[src/rtl/forward_net.sv]
// forward_net: multi-port operand bypass network for the integer pipeline.
// Resolves each read port against the in-flight producer stages, then a
// committed-write history buffer, then the regfile data.
// Ports:
//   clk, resetn            clock, async active-low reset
//   st_regwrite/dst/data   producer stage i (0 = youngest)
//   st_ready               stage i result valid (0 = load in flight)
//   wb_en/dst/data         regfile commit, recorded in history
//   rd_addr, rf_data       per-port read address and regfile data
//   rd_data, rd_fwd        resolved operand, served-by-bypass flag
//   stall_req, stall_cnt   load-use hold, saturating stalled-cycle count
module forward_net #(
   parameter int NUM_STAGES = 3,
   parameter int NUM_RD     = 2,
   parameter int XLEN       = 64,
   parameter int REG_AW     = 5,
   parameter int HIST_DEPTH = 2,
   parameter int CNT_W      = 32
) (
   input  logic                         clk,
   input  logic                         resetn,
   input  logic [NUM_STAGES-1:0]        st_regwrite,
   input  logic [NUM_STAGES*REG_AW-1:0] st_dst,
   input  logic [NUM_STAGES*XLEN-1:0]   st_data,
   input  logic [NUM_STAGES-1:0]        st_ready,
   input  logic                         wb_en,
   input  logic [REG_AW-1:0]            wb_dst,
   input  logic [XLEN-1:0]              wb_data,
   input  logic [NUM_RD*REG_AW-1:0]     rd_addr,
   input  logic [NUM_RD*XLEN-1:0]       rf_data,
   output logic [NUM_RD*XLEN-1:0]       rd_data,
   output logic [NUM_RD-1:0]            rd_fwd,
   output logic                         stall_req,
   output logic [CNT_W-1:0]             stall_cnt
);

   localparam int PW = (HIST_DEPTH > 1) ? $clog2(HIST_DEPTH) : 1;

   logic [HIST_DEPTH-1:0] hv;
   logic [REG_AW-1:0]     ha [HIST_DEPTH];
   logic [XLEN-1:0]       hd [HIST_DEPTH];
   logic [PW-1:0]         wptr;

   logic [NUM_RD-1:0]     dem;
   logic [REG_AW-1:0]     a;
   logic                  hit;
   logic [PW-1:0]         idx;

   // Circular history; x0 commits carry no state and are dropped.
   always_ff @(posedge clk or negedge resetn) begin
      if (!resetn) begin
         hv   <= '0;
         wptr <= '0;
         for (int k = 0; k < HIST_DEPTH; k++) begin
            ha[k] <= '0;
            hd[k] <= '0;
         end
      end else if (wb_en && wb_dst != '0) begin
         hv[wptr] <= 1'b1;
         ha[wptr] <= wb_dst;
         hd[wptr] <= wb_data;
         if (wptr == PW'(HIST_DEPTH - 1))
            wptr <= '0;
         else
            wptr <= wptr + 1'b1;
      end
   end

   always_ff @(posedge clk or negedge resetn) begin
      if (!resetn)
         stall_cnt <= '0;
      else if (stall_req && !(&stall_cnt))
         stall_cnt <= stall_cnt + 1'b1;
   end

   always_comb begin
      rd_data = '0;
      rd_fwd  = '0;
      dem     = '0;
      a       = '0;
      hit     = 1'b0;
      idx     = '0;
      for (int j = 0; j < NUM_RD; j++) begin
         a   = rd_addr[j*REG_AW +: REG_AW];
         hit = 1'b0;
         rd_data[j*XLEN +: XLEN] = rf_data[j*XLEN +: XLEN];
         if (a == '0) begin
            rd_data[j*XLEN +: XLEN] = '0;
            hit = 1'b1;
         end
         // Youngest matching stage owns the value, ready or not.
         for (int i = 0; i < NUM_STAGES; i++) begin
            if (!hit && st_regwrite[i] &&
                st_dst[i*REG_AW +: REG_AW] == a) begin
               hit = 1'b1;
               rd_data[j*XLEN +: XLEN] = st_data[i*XLEN +: XLEN];
               rd_fwd[j] = 1'b1;
               dem[j]    = !st_ready[i];
            end
         end
         // Walk history newest-first, starting just behind wptr.
         for (int k = 1; k <= HIST_DEPTH; k++) begin
            idx = PW'((int'(wptr) + HIST_DEPTH - k) % HIST_DEPTH);
            if (!hit && hv[idx] && ha[idx] == a) begin
               hit = 1'b1;
               rd_data[j*XLEN +: XLEN] = hd[idx];
               rd_fwd[j] = 1'b1;
            end
         end
      end
      stall_req = |dem;
   end

endmodule

[config.mk]
export PLATFORM = asap7
export DESIGN_NAME = forward_net
export DESIGN_NICKNAME = d
export VERILOG_FILES = /design/src/rtl/forward_net.sv
export SDC_FILE = /design/constraint.sdc
export NUM_CORES = 1
export LEC_CHECK = 0
export BUFFER_PORTS_ARGS = -buffer_cell BUFx4_ASAP7_75t_R
export CAP_MARGIN = 20
export CORE_ASPECT_RATIO = 0.5
export CORE_UTILIZATION = 40
export CORNER = WC
export CTS_BUF_LIST = BUFx2_ASAP7_75t_R BUFx4_ASAP7_75t_R BUFx8_ASAP7_75t_R
export CTS_CLUSTER_DIAMETER = 8
export CTS_CLUSTER_SIZE = 24
export DETAILED_ROUTE_END_ITERATION = 10
export PLACE_DENSITY_LB_ADDON = 0.2
export RECOVER_POWER = 25
export SYNTH_ARGS = -nofsm -noshare
export SYNTH_HDL_FRONTEND = slang
export SYNTH_SLANG_ARGS = --single-unit
[constraint.sdc]
# times in ps, capacitances in fF
create_clock -name clk -period 890 [get_ports clk]
set_input_delay 178 -clock clk [delete_from_list [all_inputs] [get_ports clk]]
set_output_delay 178 -clock clk [all_outputs]
set_load 0.5 [all_outputs]
## Yosys cells after proc, flatten, opt, wreduce, memory -nomap -nowiden

Cells that the tools add are included.

- Add/subtract/negate cells: 5
- Magnitude comparators: 8
- Equal/unequal tests: 10
- Mux-type cells: 63
- Bitwise gates (word level): 4
- Reductions and logical operators: 43

Operator list:

| cell | number |
|---|---|
| $mux W64 | 19 |
| $bwmux W128 | 1 |
| $demux W64 S1 | 1 |
| $eq A5 B5 Y1 | 10 |
| $mux W5 | 7 |
| $add A32 B1 Y32 const B | 1 |
| $mux W1 | 32 |
| $reduce_and A32 Y1 | 1 |
| $logic_and A1 B1 Y1 | 24 |
| $logic_not A1 Y1 | 14 |
| $bwmux W10 | 1 |
| $logic_not A5 Y1 | 2 |
| $ge A2 B2 Y1 const B | 3 |
| $lt A1 B2 Y1 const B | 3 |
| $not A1 Y2 | 3 |
| $demux W5 S1 | 1 |
| $reduce_bool A5 Y1 | 1 |
| $add A1 B1 Y1 const B | 2 |
| $lt A2 B1 Y1 const B | 1 |
| $or A2 B2 Y2 | 1 |
| $reduce_or A2 Y1 | 1 |
| $sub A1 B1 Y1 const B | 2 |
| $demux W1 S1 | 1 |
| $ge A1 B1 Y1 const B | 1 |

- Flip-flop bits (word level): 173
- Output and inout port bits: 163

## Logic depth before layout (Yosys ltp)

Gate-level depths: netlist (run 1).

- Depth in word-level cells: 22
- Gate-level depth with buffers: 11
- Mapped depth without buffers: 8

## Least setup slack after synthesis (run 1)

OpenSTA, ideal clock, no wires.

- Path type: input to output
- From: input rd_addr[9]
- To: output rd_data[100]
- Data arrival time: 678.2 ps
- Setup slack: 33.8 ps
- Cell stages on the path: 11
- Buffers on the path: 3
- Cell sequence: BUFx3 > XOR2x2 > OR4x1 > OR3x1 > AND2x2 > AND2x2 > BUFx3 > BUFx3 > AO221x1 > OA211x2 > AO221x1

- Cells in the longest elaborated chain, start to end: 22

Ends and longest elaborated chain:

| element | line | text |
|---|---|---|
| start, declared | 29 | `input logic [NUM_RD*REG_AW-1:0] rd_addr,` |
| $logic_not A5 Y1 | 87 | `if (a == '0) begin` |
| $mux W1 | 87 |  |
| $logic_not A1 Y1 | 93 | `if (!hit && st_regwrite[i] &&` |
| $logic_and A1 B1 Y1 (2 in series) | 93 |  |
| $mux W1 | 93 |  |
| $logic_not A1 Y1 | 93 |  |
| $logic_and A1 B1 Y1 (2 in series) | 93 |  |
| $mux W1 | 93 |  |
| $logic_not A1 Y1 | 93 |  |
| $logic_and A1 B1 Y1 (2 in series) | 93 |  |
| $mux W1 | 93 |  |
| $logic_not A1 Y1 | 104 | `if (!hit && hv[idx] && ha[idx] == a) begin` |
| $logic_and A1 B1 Y1 (2 in series) | 104 |  |
| $mux W1 | 104 |  |
| $logic_not A1 Y1 | 104 |  |
| $logic_and A1 B1 Y1 (2 in series) | 104 |  |
| $mux W64 (*) | 104 |  |
| end, declared | 31 | `output logic [NUM_RD*XLEN-1:0] rd_data,` |

Every way passes the cells marked *; elsewhere a longest branch is shown, timed or not.

## Worst setup path after layout (run 1)

- From: register wptr
- To: output rd_data[43]

- Cells in the longest elaborated chain, start to end: 13

Ends and longest elaborated chain:

| element | line | text |
|---|---|---|
| start, declared | 42 | `logic [PW-1:0] wptr;` |
| start signal, assigned | 65 | `wptr <= wptr + 1'b1;` |
| $add A1 B1 Y1 (*) | 103 | `idx = PW'((int'(wptr) + HIST_DEPTH - k) % HIST_DEPTH);` |
| $sub A1 B1 Y1 | 103 |  |
| $not A1 Y2 (implied by the code) | 104, 106 |  |
| $mux W5 (implied by the code) (3 in series) | 104 |  |
| $eq A5 B5 Y1 | 104 |  |
| $logic_and A1 B1 Y1 | 104 |  |
| $mux W1 | 104 |  |
| $logic_not A1 Y1 | 104 |  |
| $logic_and A1 B1 Y1 (2 in series) | 104 |  |
| $mux W64 (*) | 104 |  |

Every way passes the cells marked *; elsewhere a longest branch is shown, timed or not. The select of a mux whose other input is x is not followed.

==> key figures, run 1 <==
Synth
  – YS warnings: 1
  – Seq/Total Area, Yosys: 0.290
  – Top post-synthesis cells by area: DFFASRHQNx1 (29%), AO221x1 (20%), AO21x1 (13%), OA211x2 (6.8%), AND2x2 (6.2%)
  – Post-synth top area cell: DFFASRHQNx1
  – Post-Synthesis Cells: 1803
  – Mapped Avg Cell Area: around 0.13 µm²
  – Synth top area share: 0.290
  – Synthesized area: 226 µm²
  – #FFs+latches synth: about 170
  – Yosys cell types: 35

Worst setup path
  – Worst Setup Start Kind: flip-flop
  – R2r startpoint: stall_cnt[8]$_DFFE_PN0P_
  – R2r setup slk: approximately 130 ps
  – CP endpoint kind: output port
  – Worst EP required: about 700 ps
  – Critical path class: flip-flop to output port
  – CP startpoint: wptr$_DFFE_PN0P_
  – Worst path arrival time: 755 ps
  – Crit-path max FO: 9

CTS
  – CTS tree: built
  – Clock tree buffer depth: 2
  – Cts bufs inserted: 17
  – Worst-skew pair later-pin latency: 101 ps
  – Clk slew on worst S/H paths: 33 ps
  – Clock sink total: 173
  – Root Driver: BUFx8
  – H-tree depth: 4
  – Hold_buf cts: 0

Power
  – Power Density: between 4000 and 5000 nW/µm²
  – Total Power: around 1.3 mW
  – Leak Pwr: around 3600 nW
  – Maximum VDD drop: slightly below 0.002 V

Final layout
  – NumNets Final: 2958
  – Area Overhead vs Synth: 36.3%
  – Commonest non-fill, non-tap cell in the layout: BUFx4
  – Ant. Diodes: 0
  – Cell Count, Final, Fillers Out: 2701
  – Commonest cells after routing, fill and taps aside: BUFx4 (522), AO21x1 (330), AO221x1 (304), INVx1 (179)
  – Share of cells above drive strength 1: 0.448
  – Final instance area: between 300 and 400 µm²

Timing
  – RSZ-0062 raised after global routing: true
  – FMAX: roughly 1100 MHz
  – Final setup margin: -43.0 ps
  – Worst hold margin: between 90 and 100 ps
  – Final hold viol count: 0
  – Slew Limit Headroom: -0.568
  – Max-slew violations: 138
  – Final Critical Period: roughly 930 ps
  – Layout Skew: about 8 ps
  – Period utilisation layout: 1.05
  – Slew @ Worst Pin: ~500 ps
  – Setup TNS: -3246 ps
  – Final setup fails: roughly 130

Detailed routing
  – M2 Wirelength: around 2.8 mm
  – Vias: between 20000 and 25000
  – M3 WL: roughly 4.0 mm
  – DRC: 0
  – Wire length per cell: around 3.3 µm
  – Detailed Route WL: between 8 and 9 mm
  – Detail Route Antenna Nets: 0
  – Starting DRT DRC Count: roughly 850
  – Vias/cell: 8.67
  – TritonRoute pass-1 iters: 6
  – M4 routed WL: around 1.1 mm

Place
  – Routability congestion estimate: 0.644
  – Post-Place Cell Area: 295 µm²
  – Placed Cells: around 2600
  – Count of input and output buffers: ~590
  – Placed wire-length estimate: 6.66 mm

Floorplanning
  – Initial core utilization: 0.409
  – DIE WIDTH: roughly 36 µm
  – Row cnt: 61
  – Die area: about 670 µm²
  – Core Region: around 550 µm²
  – Ports: 586
  – Die H: approximately 19 µm

Min path
  – Hold crit path type: flip-flop to flip-flop
  – Hold_sp: stall_cnt[22]$_DFFE_PN0P_

Global route
  – Wire length of the first global-routing pass: 12.4 mm
  – Vias in the first global route: about 21000
  – Largest net degree at the start of global routing: 71
  – Grt ovf: 0
  – Global-route usage over all layers: 0.151

Outcome
  – Status: complete, but fails checks
  – Failing checks: slew limit, setup timing

Run
  – Max_cap viols: 0
[synth_stat cells, drive strengths merged]
| cell | n |
|---|---|
| OR2 | 9 |
| AO22 | 2 |
| XOR2 | 11 |
| AOI22 | 3 |
| XNOR2 | 45 |
| OA211 | 132 |
| INV | 180 |
| TIEHI | 1 |
| OAI21 | 9 |
| OR5 | 4 |
| AO31 | 1 |
| OA31 | 2 |
| AO21 | 335 |
| AOI21 | 10 |
| AOI221 | 1 |
| NAND2 | 7 |
| OR3 | 23 |
| AND2 | 159 |
| NOR2 | 148 |
| NAND3 | 1 |
| NOR3 | 5 |
| AND4 | 8 |
| AO32 | 1 |
| OA21 | 11 |
| DFFASRHQN | 173 |
| AO222 | 1 |
| OA222 | 2 |
| AND3 | 10 |
| BUF | 185 |
| AO221 | 304 |
| OR4 | 20 |
[routing by layer]
metal	track usage	part of all wire	up-vias
M7	0	0.00011	-
M6	0.0000908	0.00011	4
M5	0.0990	0.11	8
M4	0.0496	0.12	706
M3	0.285	0.45	2255
M2	0.312	0.31	12415
M1	-	-	8024
[cell type report]
class	count	area, µm²
clock buffers	17	2.97
clock inverters	15	3.82
fillers	3105	245
inverters	180	7.92
multi-input cells	1264	140
flip-flops and latches	173	65.6
well taps	153	4.46
tie cells	173	7.57
repair buffers	726	76.4
[registers in the layout, summed over array words and instances (netlist names)]
signal,count
hd,128
stall_cnt,32
hv,2
ha,10
wptr,1
[stage by stage]
stage | worst slack [ps] | utilization
2_1_floorplan | 33.8 | -
3_3_place_gp | -8.31 | 0.534
3_5_place_dp | -11.8 | 0.534
4_1_cts | -32.2 | 0.555
5_1_grt | -60.5 | 0.557
6_report | -43.0 | 0.557
[what timing repair did]
action                     CTS  global route
pin swaps                   27            21
setup endpoints to repair  129           129
gates cloned                12             4
gates resized for setup    124            22
setup buffers               12             5
hold endpoints to repair     0             0
[report_power, final]
group	leakage, nW	internal [mW]	switching, mW
logic	3110	0.468	0.346
clock network	96.7	0.0640	0.0862
registers	408	0.279	0.0574
total	3610	0.810	0.490
[kinds of logic (layout without fill, tap and decap cells)]
logic type	Yosys count	after routing	synth area share
AO/OA/AOI/OAI	814	814	0.418
XOR/XNOR	56	56	0.0398
buffers and inverters	365	938	0.0951
flip-flops	173	173	0.290
other	1	173	0.000193
AND/OR/NAND/NOR	394	394	0.157
[final timing paths]
check | end | depth (start not counted)
hold / removal | stall_cnt[22]$_DFFE_PN0P_ | 1
max in group asynchronous | stall_cnt[0]$_DFFE_PN0P_ | 2
setup / recovery | rd_data[43] | 13
hold reg to reg | stall_cnt[22]$_DFFE_PN0P_ | 1
min in group asynchronous | hd[113]$_DFFE_PN0P_ | 1
setup reg to reg | stall_cnt[21]$_DFFE_PN0P_ | 8
[worst max-delay path, stage by stage, from the launching register on]
cell	delay, ps
DFFASRHQNx1	100
BUFx3	45
BUFx6f	31
AND2x4	28
AO21x1	42
XNOR2x2	47
AND4x1	44
AND4x2	61
AOI21x1	23
BUFx6f	38
BUFx3	43
OA211x2	61
AO221x1	48
BUFx4	42
Power figures use the tool's default switching activity.
==> inputs of run 2 (changes only) <==
Settings changed: GPL_TIMING_DRIVEN from default to 0.
==> run 2 against run 1 <==
The run still ends with slew limit, setup timing unresolved. Count of clock-buffer cells in the layout did not move. Global-route usage rose by 0.85 points. First-iteration DRC count grew 28%. Register-to-register slack better by 12 ps. Design area grew 1.8%. Sequential share of layout area fell by 0.37 points. Via count increased by 2.2%. Clock power is 3% lower. Critical path depth shrank 2. Largest cell class unchanged. Largest power group unchanged.
==> key figures, run 2 (same netlist as run 1, synthesis figures left out) <==
Outcome
  – Status: complete, but fails checks
  – Failing checks: slew limit, setup timing

CTS
  – Clock tree buffer depth: 2
  – H-tree depth: 4
  – Worst-skew pair later-pin latency: just over 100 ps
  – Cts bufs inserted: 17
  – Root Driver: BUFx8
  – Clk slew on worst S/H paths: ~33 ps
  – CTS tree: built
  – Clock sink total: approximately 170
  – Hold_buf cts: 0

Power
  – Power Density: ~4200 nW/µm²
  – Clock power frac: 0.110
  – Cell Int Power: around 820 µW
  – Leak Pwr: roughly 3800 nW
  – Total Power: ~1.3 mW
  – Sw frac: 0.380
  – Switching pwr: about 500 µW
  – Combinational Power Share: 0.635
  – Maximum VDD drop: between 0.0015 and 0.002 V
  – Flop pwr share: 0.255

Global route
  – Grt ovf: 0
  – Largest net degree at the start of global routing: 71
  – Global-route usage over all layers: 0.159
  – Wire length of the first global-routing pass: 13.0 mm
  – Vias in the first global route: 21379

Worst setup path
  – CP endpoint kind: output port
  – Worst Setup Start Kind: flip-flop
  – Worst EP required: around 710 ps
  – Worst path arrival time: 757 ps
  – Critical path class: flip-flop to output port
  – Crit-path max FO: 10

Place
  – Placed wire-length estimate: ~7.4 mm
  – Pre-CTS WS: -112 ps
  – Post-Place Cell Area: just under 300 µm²
  – Count of input and output buffers: between 500 and 600
  – Routability congestion estimate: ~0.64
  – Placed Cells: about 2700

Detailed routing
  – DRC: 0
  – Vias/cell: around 8.6
  – Starting DRT DRC Count: 1080
  – Wire length per cell: between 3 and 4 µm
  – Detailed Route WL: between 9 and 10 mm
  – Vias: approximately 24000
  – TritonRoute pass-1 iters: 5
  – Detail Route Antenna Nets: 0

Timing
  – Slew @ Worst Pin: around 430 ps
  – Final setup margin: -45.4 ps
  – Layout Skew: 8.71 ps
  – RSZ-0062 raised after global routing: true
  – Max-slew violations: 107
  – Final hold viol count: 0
  – Slew Limit Headroom: -0.350
  – Worst hold margin: between 90 and 100 ps
  – Period utilisation layout: 1.05
  – Setup TNS: -3158 ps
  – Final setup fails: between 100 and 150
  – FMAX: between 1000 and 1500 MHz
  – Final Critical Period: 935 ps

Final layout
  – Top reg by flops: hd
  – Cell Count, Final, Fillers Out: 2775
  – Final instance area: around 310 µm²
  – Largest registers: hd (128), stall_cnt (32), ha (10)
  – NumNets Final: slightly above 3000
  – Ant. Diodes: 0
  – Commonest cells after routing, fill and taps aside: BUFx4 (520), AO21x1 (330), AO221x1 (304), INVx1 (179)
  – Max reg flops: 128
  – Fin util: 0.567
  – # fillers: 3200
  – Area Overhead vs Synth: 38.8%
  – Commonest non-fill, non-tap cell in the layout: BUFx4
  – Share of cells above drive strength 1: 0.464

Floorplanning
  – DIE WIDTH: 35.6 µm
  – Initial core utilization: 0.409
  – Die H: ~19 µm
  – Ports: between 500 and 600
  – Die area: roughly 670 µm²
  – Row cnt: 61
  – Core Region: between 500 and 600 µm²

Min path
  – Hold crit path type: flip-flop to flip-flop

Run
  – Max_cap viols: 0
run 2: cell types whose count changed in the layout (fill, tap and decap cells not counted), moves of 6 or more:
cell | previous run | this run
BUFx2 | 49 | 117
BUFx6f | 50 | 28
BUFx3 | 29 | 45
BUFx4f | 66 | 77
BUFx12f | 6 | 12
run 2: repair_timing:
action | 4_1_cts | 5_1_grt
setup buffers | 21 | 0
gates cloned | 13 | 0
hold endpoints to repair | 0 | 0
pin swaps | 40 | 3
resized for setup | 253 | 1
setup endpoints to repair | 130 | 130
run 2: worst max-delay path, stage by stage, from the launching register on:
cell	delay (ps)
DFFASRHQNx1	104
INVx1	31
BUFx3	45
AO21x1	48
AND2x2	36
OR5x1	89
OR2x2	52
AND2x4	39
AO21x2	63
BUFx2	53
AO221x1	49
BUFx4	41
run 2: layout make-up:
type,count,area (µm²),share of cell area
multi-input combinational,1264,140,0.445
buffer,184,17.8,0.0569
sequential,173,65.6,0.209
inverter,180,7.89,0.0251
timing repair buffer,616,64.3,0.205
tap,153,4.46,0.0142
clock buffer,17,2.97,0.00948
tie,173,7.57,0.0241
clock inverter,15,3.50,0.0111
run 2: power groups by stage:
stage | Sequential (mW) | Clock (mW) | Combinational, mW
finish | 0.338 | 0.146 | 0.843
global route | 0.342 | 0.153 | 0.872
CTS | 0.337 | 0.147 | 0.837
detailed placement | 0.340 | 0 | 0.774
global placement | 0.340 | 0 | 0.769
floorplan | 0.332 | 0 | 0.509
run 2: worst paths after layout:
check / from / end / slack, ps / depth (start not counted)
setup / recovery: wptr$_DFFE_PN0P_ / rd_data[15] / -45 / 11
hold / removal: stall_cnt[27]$_DFFE_PN0P_ / stall_cnt[27]$_DFFE_PN0P_ / 96 / 1
setup reg to reg: stall_cnt[8]$_DFFE_PN0P_ / stall_cnt[21]$_DFFE_PN0P_ / 137 / 9
hold reg to reg: stall_cnt[27]$_DFFE_PN0P_ / stall_cnt[27]$_DFFE_PN0P_ / 96 / 1
max in group asynchronous: resetn / hd[18]$_DFFE_PN0P_ / 246 / 3
min in group asynchronous: resetn / hd[114]$_DFFE_PN0P_ / 149 / 1
run 2: routing by layer:
metal | vias to the layer above | track usage | routed length, µm
M1 | 8169 | - | -
M2 | 12564 | 0.335 | 2800
M3 | 2494 | 0.303 | 4120
M4 | 696 | 0.0442 | 1230
M5 | 4 | 0.105 | 1040
M6 | 0 | 0 | 1
M7 | - | 0 | 0
==> inputs of run 3 (changes only) <==
Settings changed: CORE_MARGIN from default to 0.5, MAX_ROUTING_LAYER from default to M5.
==> run 3 against run 2 <==
The flow still finishes with violations (slew limit, setup timing). Die area shrank 8.0%. First-iteration DRC count shrank 10%. Total power shrank 2.8%.
==> key figures, run 3 (same netlist as run 1, synthesis figures left out) <==
Final layout
  – Commonest non-fill, non-tap cell in the layout: BUFx4
  – Top reg by flops: hd
  – Share of cells above drive strength 1: 0.460
  – Max reg flops: approximately 130
  – NumNets Final: 3017
  – Multi-input logic area: between 100 and 150 µm²
  – Area Overhead vs Synth: 36.6%
  – FF/Latch Area: 65.6 µm²
  – Commonest cells after routing, fill and taps aside: BUFx4 (550), AO21x1 (330), AO221x1 (304), INVx1 (179)
  – Ant. Diodes: 0
  – Final instance area: ~300 µm²
  – Largest registers: hd (128), stall_cnt (32), ha (10)
  – # fillers: between 3000 and 4000

Floorplanning
  – Die area: between 600 and 700 µm²
  – Ports: 586
  – Initial core utilization: 0.403
  – DIE WIDTH: 34.6 µm
  – Row cnt: just over 60
  – Core Region: ~560 µm²
  – Die H: 17.8 µm

Worst setup path
  – CP max stage delay: about 110 ps
  – CP startpoint: wptr$_DFFE_PN0P_
  – Crit-path max FO: 6
  – Slowest-stage cell, CP: DFFASRHQNx1
  – R2r setup slk: 124 ps
  – Critical path class: flip-flop to output port
  – Worst Setup Start Kind: flip-flop
  – CP endpoint kind: output port
  – Reg2reg end: stall_cnt[21]$_DFFE_PN0P_
  – Worst path cell trace: BUFx3, AND2x2, AO21x2, XNOR2x2, OR5x1, OR2x2, AND2x4, AO21x2, BUFx3, AO221x1, BUFx4
  – Worst EP required: between 700 and 800 ps
  – R2r startpoint: stall_cnt[0]$_DFFE_PN0P_
  – Worst path arrival time: ~760 ps
  – Reg2reg path depth: 9

Timing
  – Slew Limit Headroom: -0.512
  – Period utilisation layout: 1.05
  – Slew @ Worst Pin: roughly 480 ps
  – Final hold viol count: 0
  – FMAX: about 1100 MHz
  – Max-slew violations: 115
  – Setup TNS: -3603 ps
  – RSZ-0062 raised after global routing: true
  – Final Critical Period: slightly above 900 ps
  – Layout Skew: between 7 and 8 ps
  – Final setup margin: -45.9 ps
  – Final setup fails: between 100 and 150

Detailed routing
  – Starting DRT DRC Count: 968
  – TritonRoute pass-1 iters: 5
  – Top layer in use: M5
  – Vias/cell: roughly 8.6
  – Detail Route Antenna Nets: 0
  – Vias: between 20000 and 25000
  – M3 WL: 3.97 mm
  – Wire length per cell: 3.18 µm
  – M4 routed WL: approximately 1.1 mm
  – DRC: 0
  – Detailed Route WL: between 8 and 9 mm
  – M2 Wirelength: around 2.9 mm

Power
  – Leak Pwr: between 3000 and 4000 nW
  – Sw frac: 0.380
  – Power Density: about 4200 nW/µm²
  – Maximum VDD drop: between 0.0015 and 0.002 V
  – Combinational Power Share: 0.626
  – Clock power frac: 0.112
  – Flop pwr share: 0.262
  – Cell Int Power: between 700 and 800 µW
  – Switching pwr: ~490 µW
  – Total Power: ~1.3 mW

Outcome
  – Failing checks: slew limit, setup timing
  – Status: complete, but fails checks

CTS
  – Cts bufs inserted: 17
  – Clk slew on worst S/H paths: slightly below 30 ps
  – H-tree depth: 4
  – Clock sink total: roughly 170
  – Hold_buf cts: 0
  – Root Driver: BUFx8
  – Worst-skew pair later-pin latency: 100 ps
  – CTS tree: built
  – Clock tree buffer depth: 2

Min path
  – Hold crit path type: flip-flop to flip-flop
  – WHS Path Cells: 1
  – Hold endpoint: stall_cnt[22]$_DFFE_PN0P_
  – Hold_sp: stall_cnt[22]$_DFFE_PN0P_

Place
  – Placed wire-length estimate: around 7 mm
  – Count of input and output buffers: 580
  – Routability congestion estimate: ~0.73
  – Post-Place Cell Area: 298 µm²

Global route
  – Global-route usage over all layers: 0.217
  – Wire length of the first global-routing pass: ~13 mm
  – Largest net degree at the start of global routing: 63
  – Grt ovf: 0
  – Vias in the first global route: 21261

Run
  – Max_cap viols: 0
## run 3: what timing repair did
item	in CTS	in global routing
cloned	2	0
gates resized for setup	152	3
setup endpoints to repair	131	129
setup buffers	16	0
pin swaps	19	0
## run 3: worst max-delay path, delay by kind of cell, from the launching register on
| kind | cells | cell delay [ps] |
|---|---|---|
| AO/OA/AOI/OAI | 3 | 154 |
| XOR/XNOR | 1 | 40 |
| buffers and inverters | 3 | 134 |
| flip-flops | 1 | 115 |
| AND/OR/NAND/NOR | 4 | 211 |
## run 3: how the worst max path moves through the flow
stage | depth (start not counted) | end | slack [ps]
floorplan | 11 | rd_data[100] | 34
global placement | 12 | rd_data[120] | -100
detailed placement | 12 | rd_data[120] | -101
CTS | 11 | rd_data[11] | -47
global route | 11 | rd_data[11] | -69
finish | 11 | rd_data[11] | -46
## run 3: layer usage
metal | GRT usage | up-vias
M5 | 0.0884 | 0
M7 | - | -
M3 | 0.317 | 2411
M4 | 0.0480 | 708
M6 | - | 0
M1 | - | 8141
M2 | 0.370 | 12439
## run 3: area by class of cell
cell class | instances | area share
multi-input combinational | 1264 | 0.452
sequential | 173 | 0.212
clock buffer | 18 | 0.0102
clock inverter | 14 | 0.0101
timing repair buffer | 600 | 0.200
tie | 173 | 0.0245
tap | 156 | 0.0147
buffer | 185 | 0.0514
inverter | 180 | 0.0255
## run 3: stage by stage
step	std cells	util	hold slack [ps]	setup slack, ps
after global routing	2763	0.550	99.5	-68.6
after floorplan	1975	-	89.0	33.8
after global placement	2711	0.530	95.1	-100
final	2763	0.550	94.8	-45.9
after detailed placement	2713	0.532	95.9	-101
after CTS	2763	0.551	81.5	-47.2
## run 3: power by group through the flow
stage          Clock [mW]  Combinational [mW]  Sequential [mW]
2_1_floorplan           0               0.509            0.332
3_3_place_gp            0               0.768            0.340
3_5_place_dp            0               0.774            0.340
4_1_cts             0.145               0.801            0.337
5_1_grt             0.152               0.835            0.342
6_report            0.145               0.807            0.337
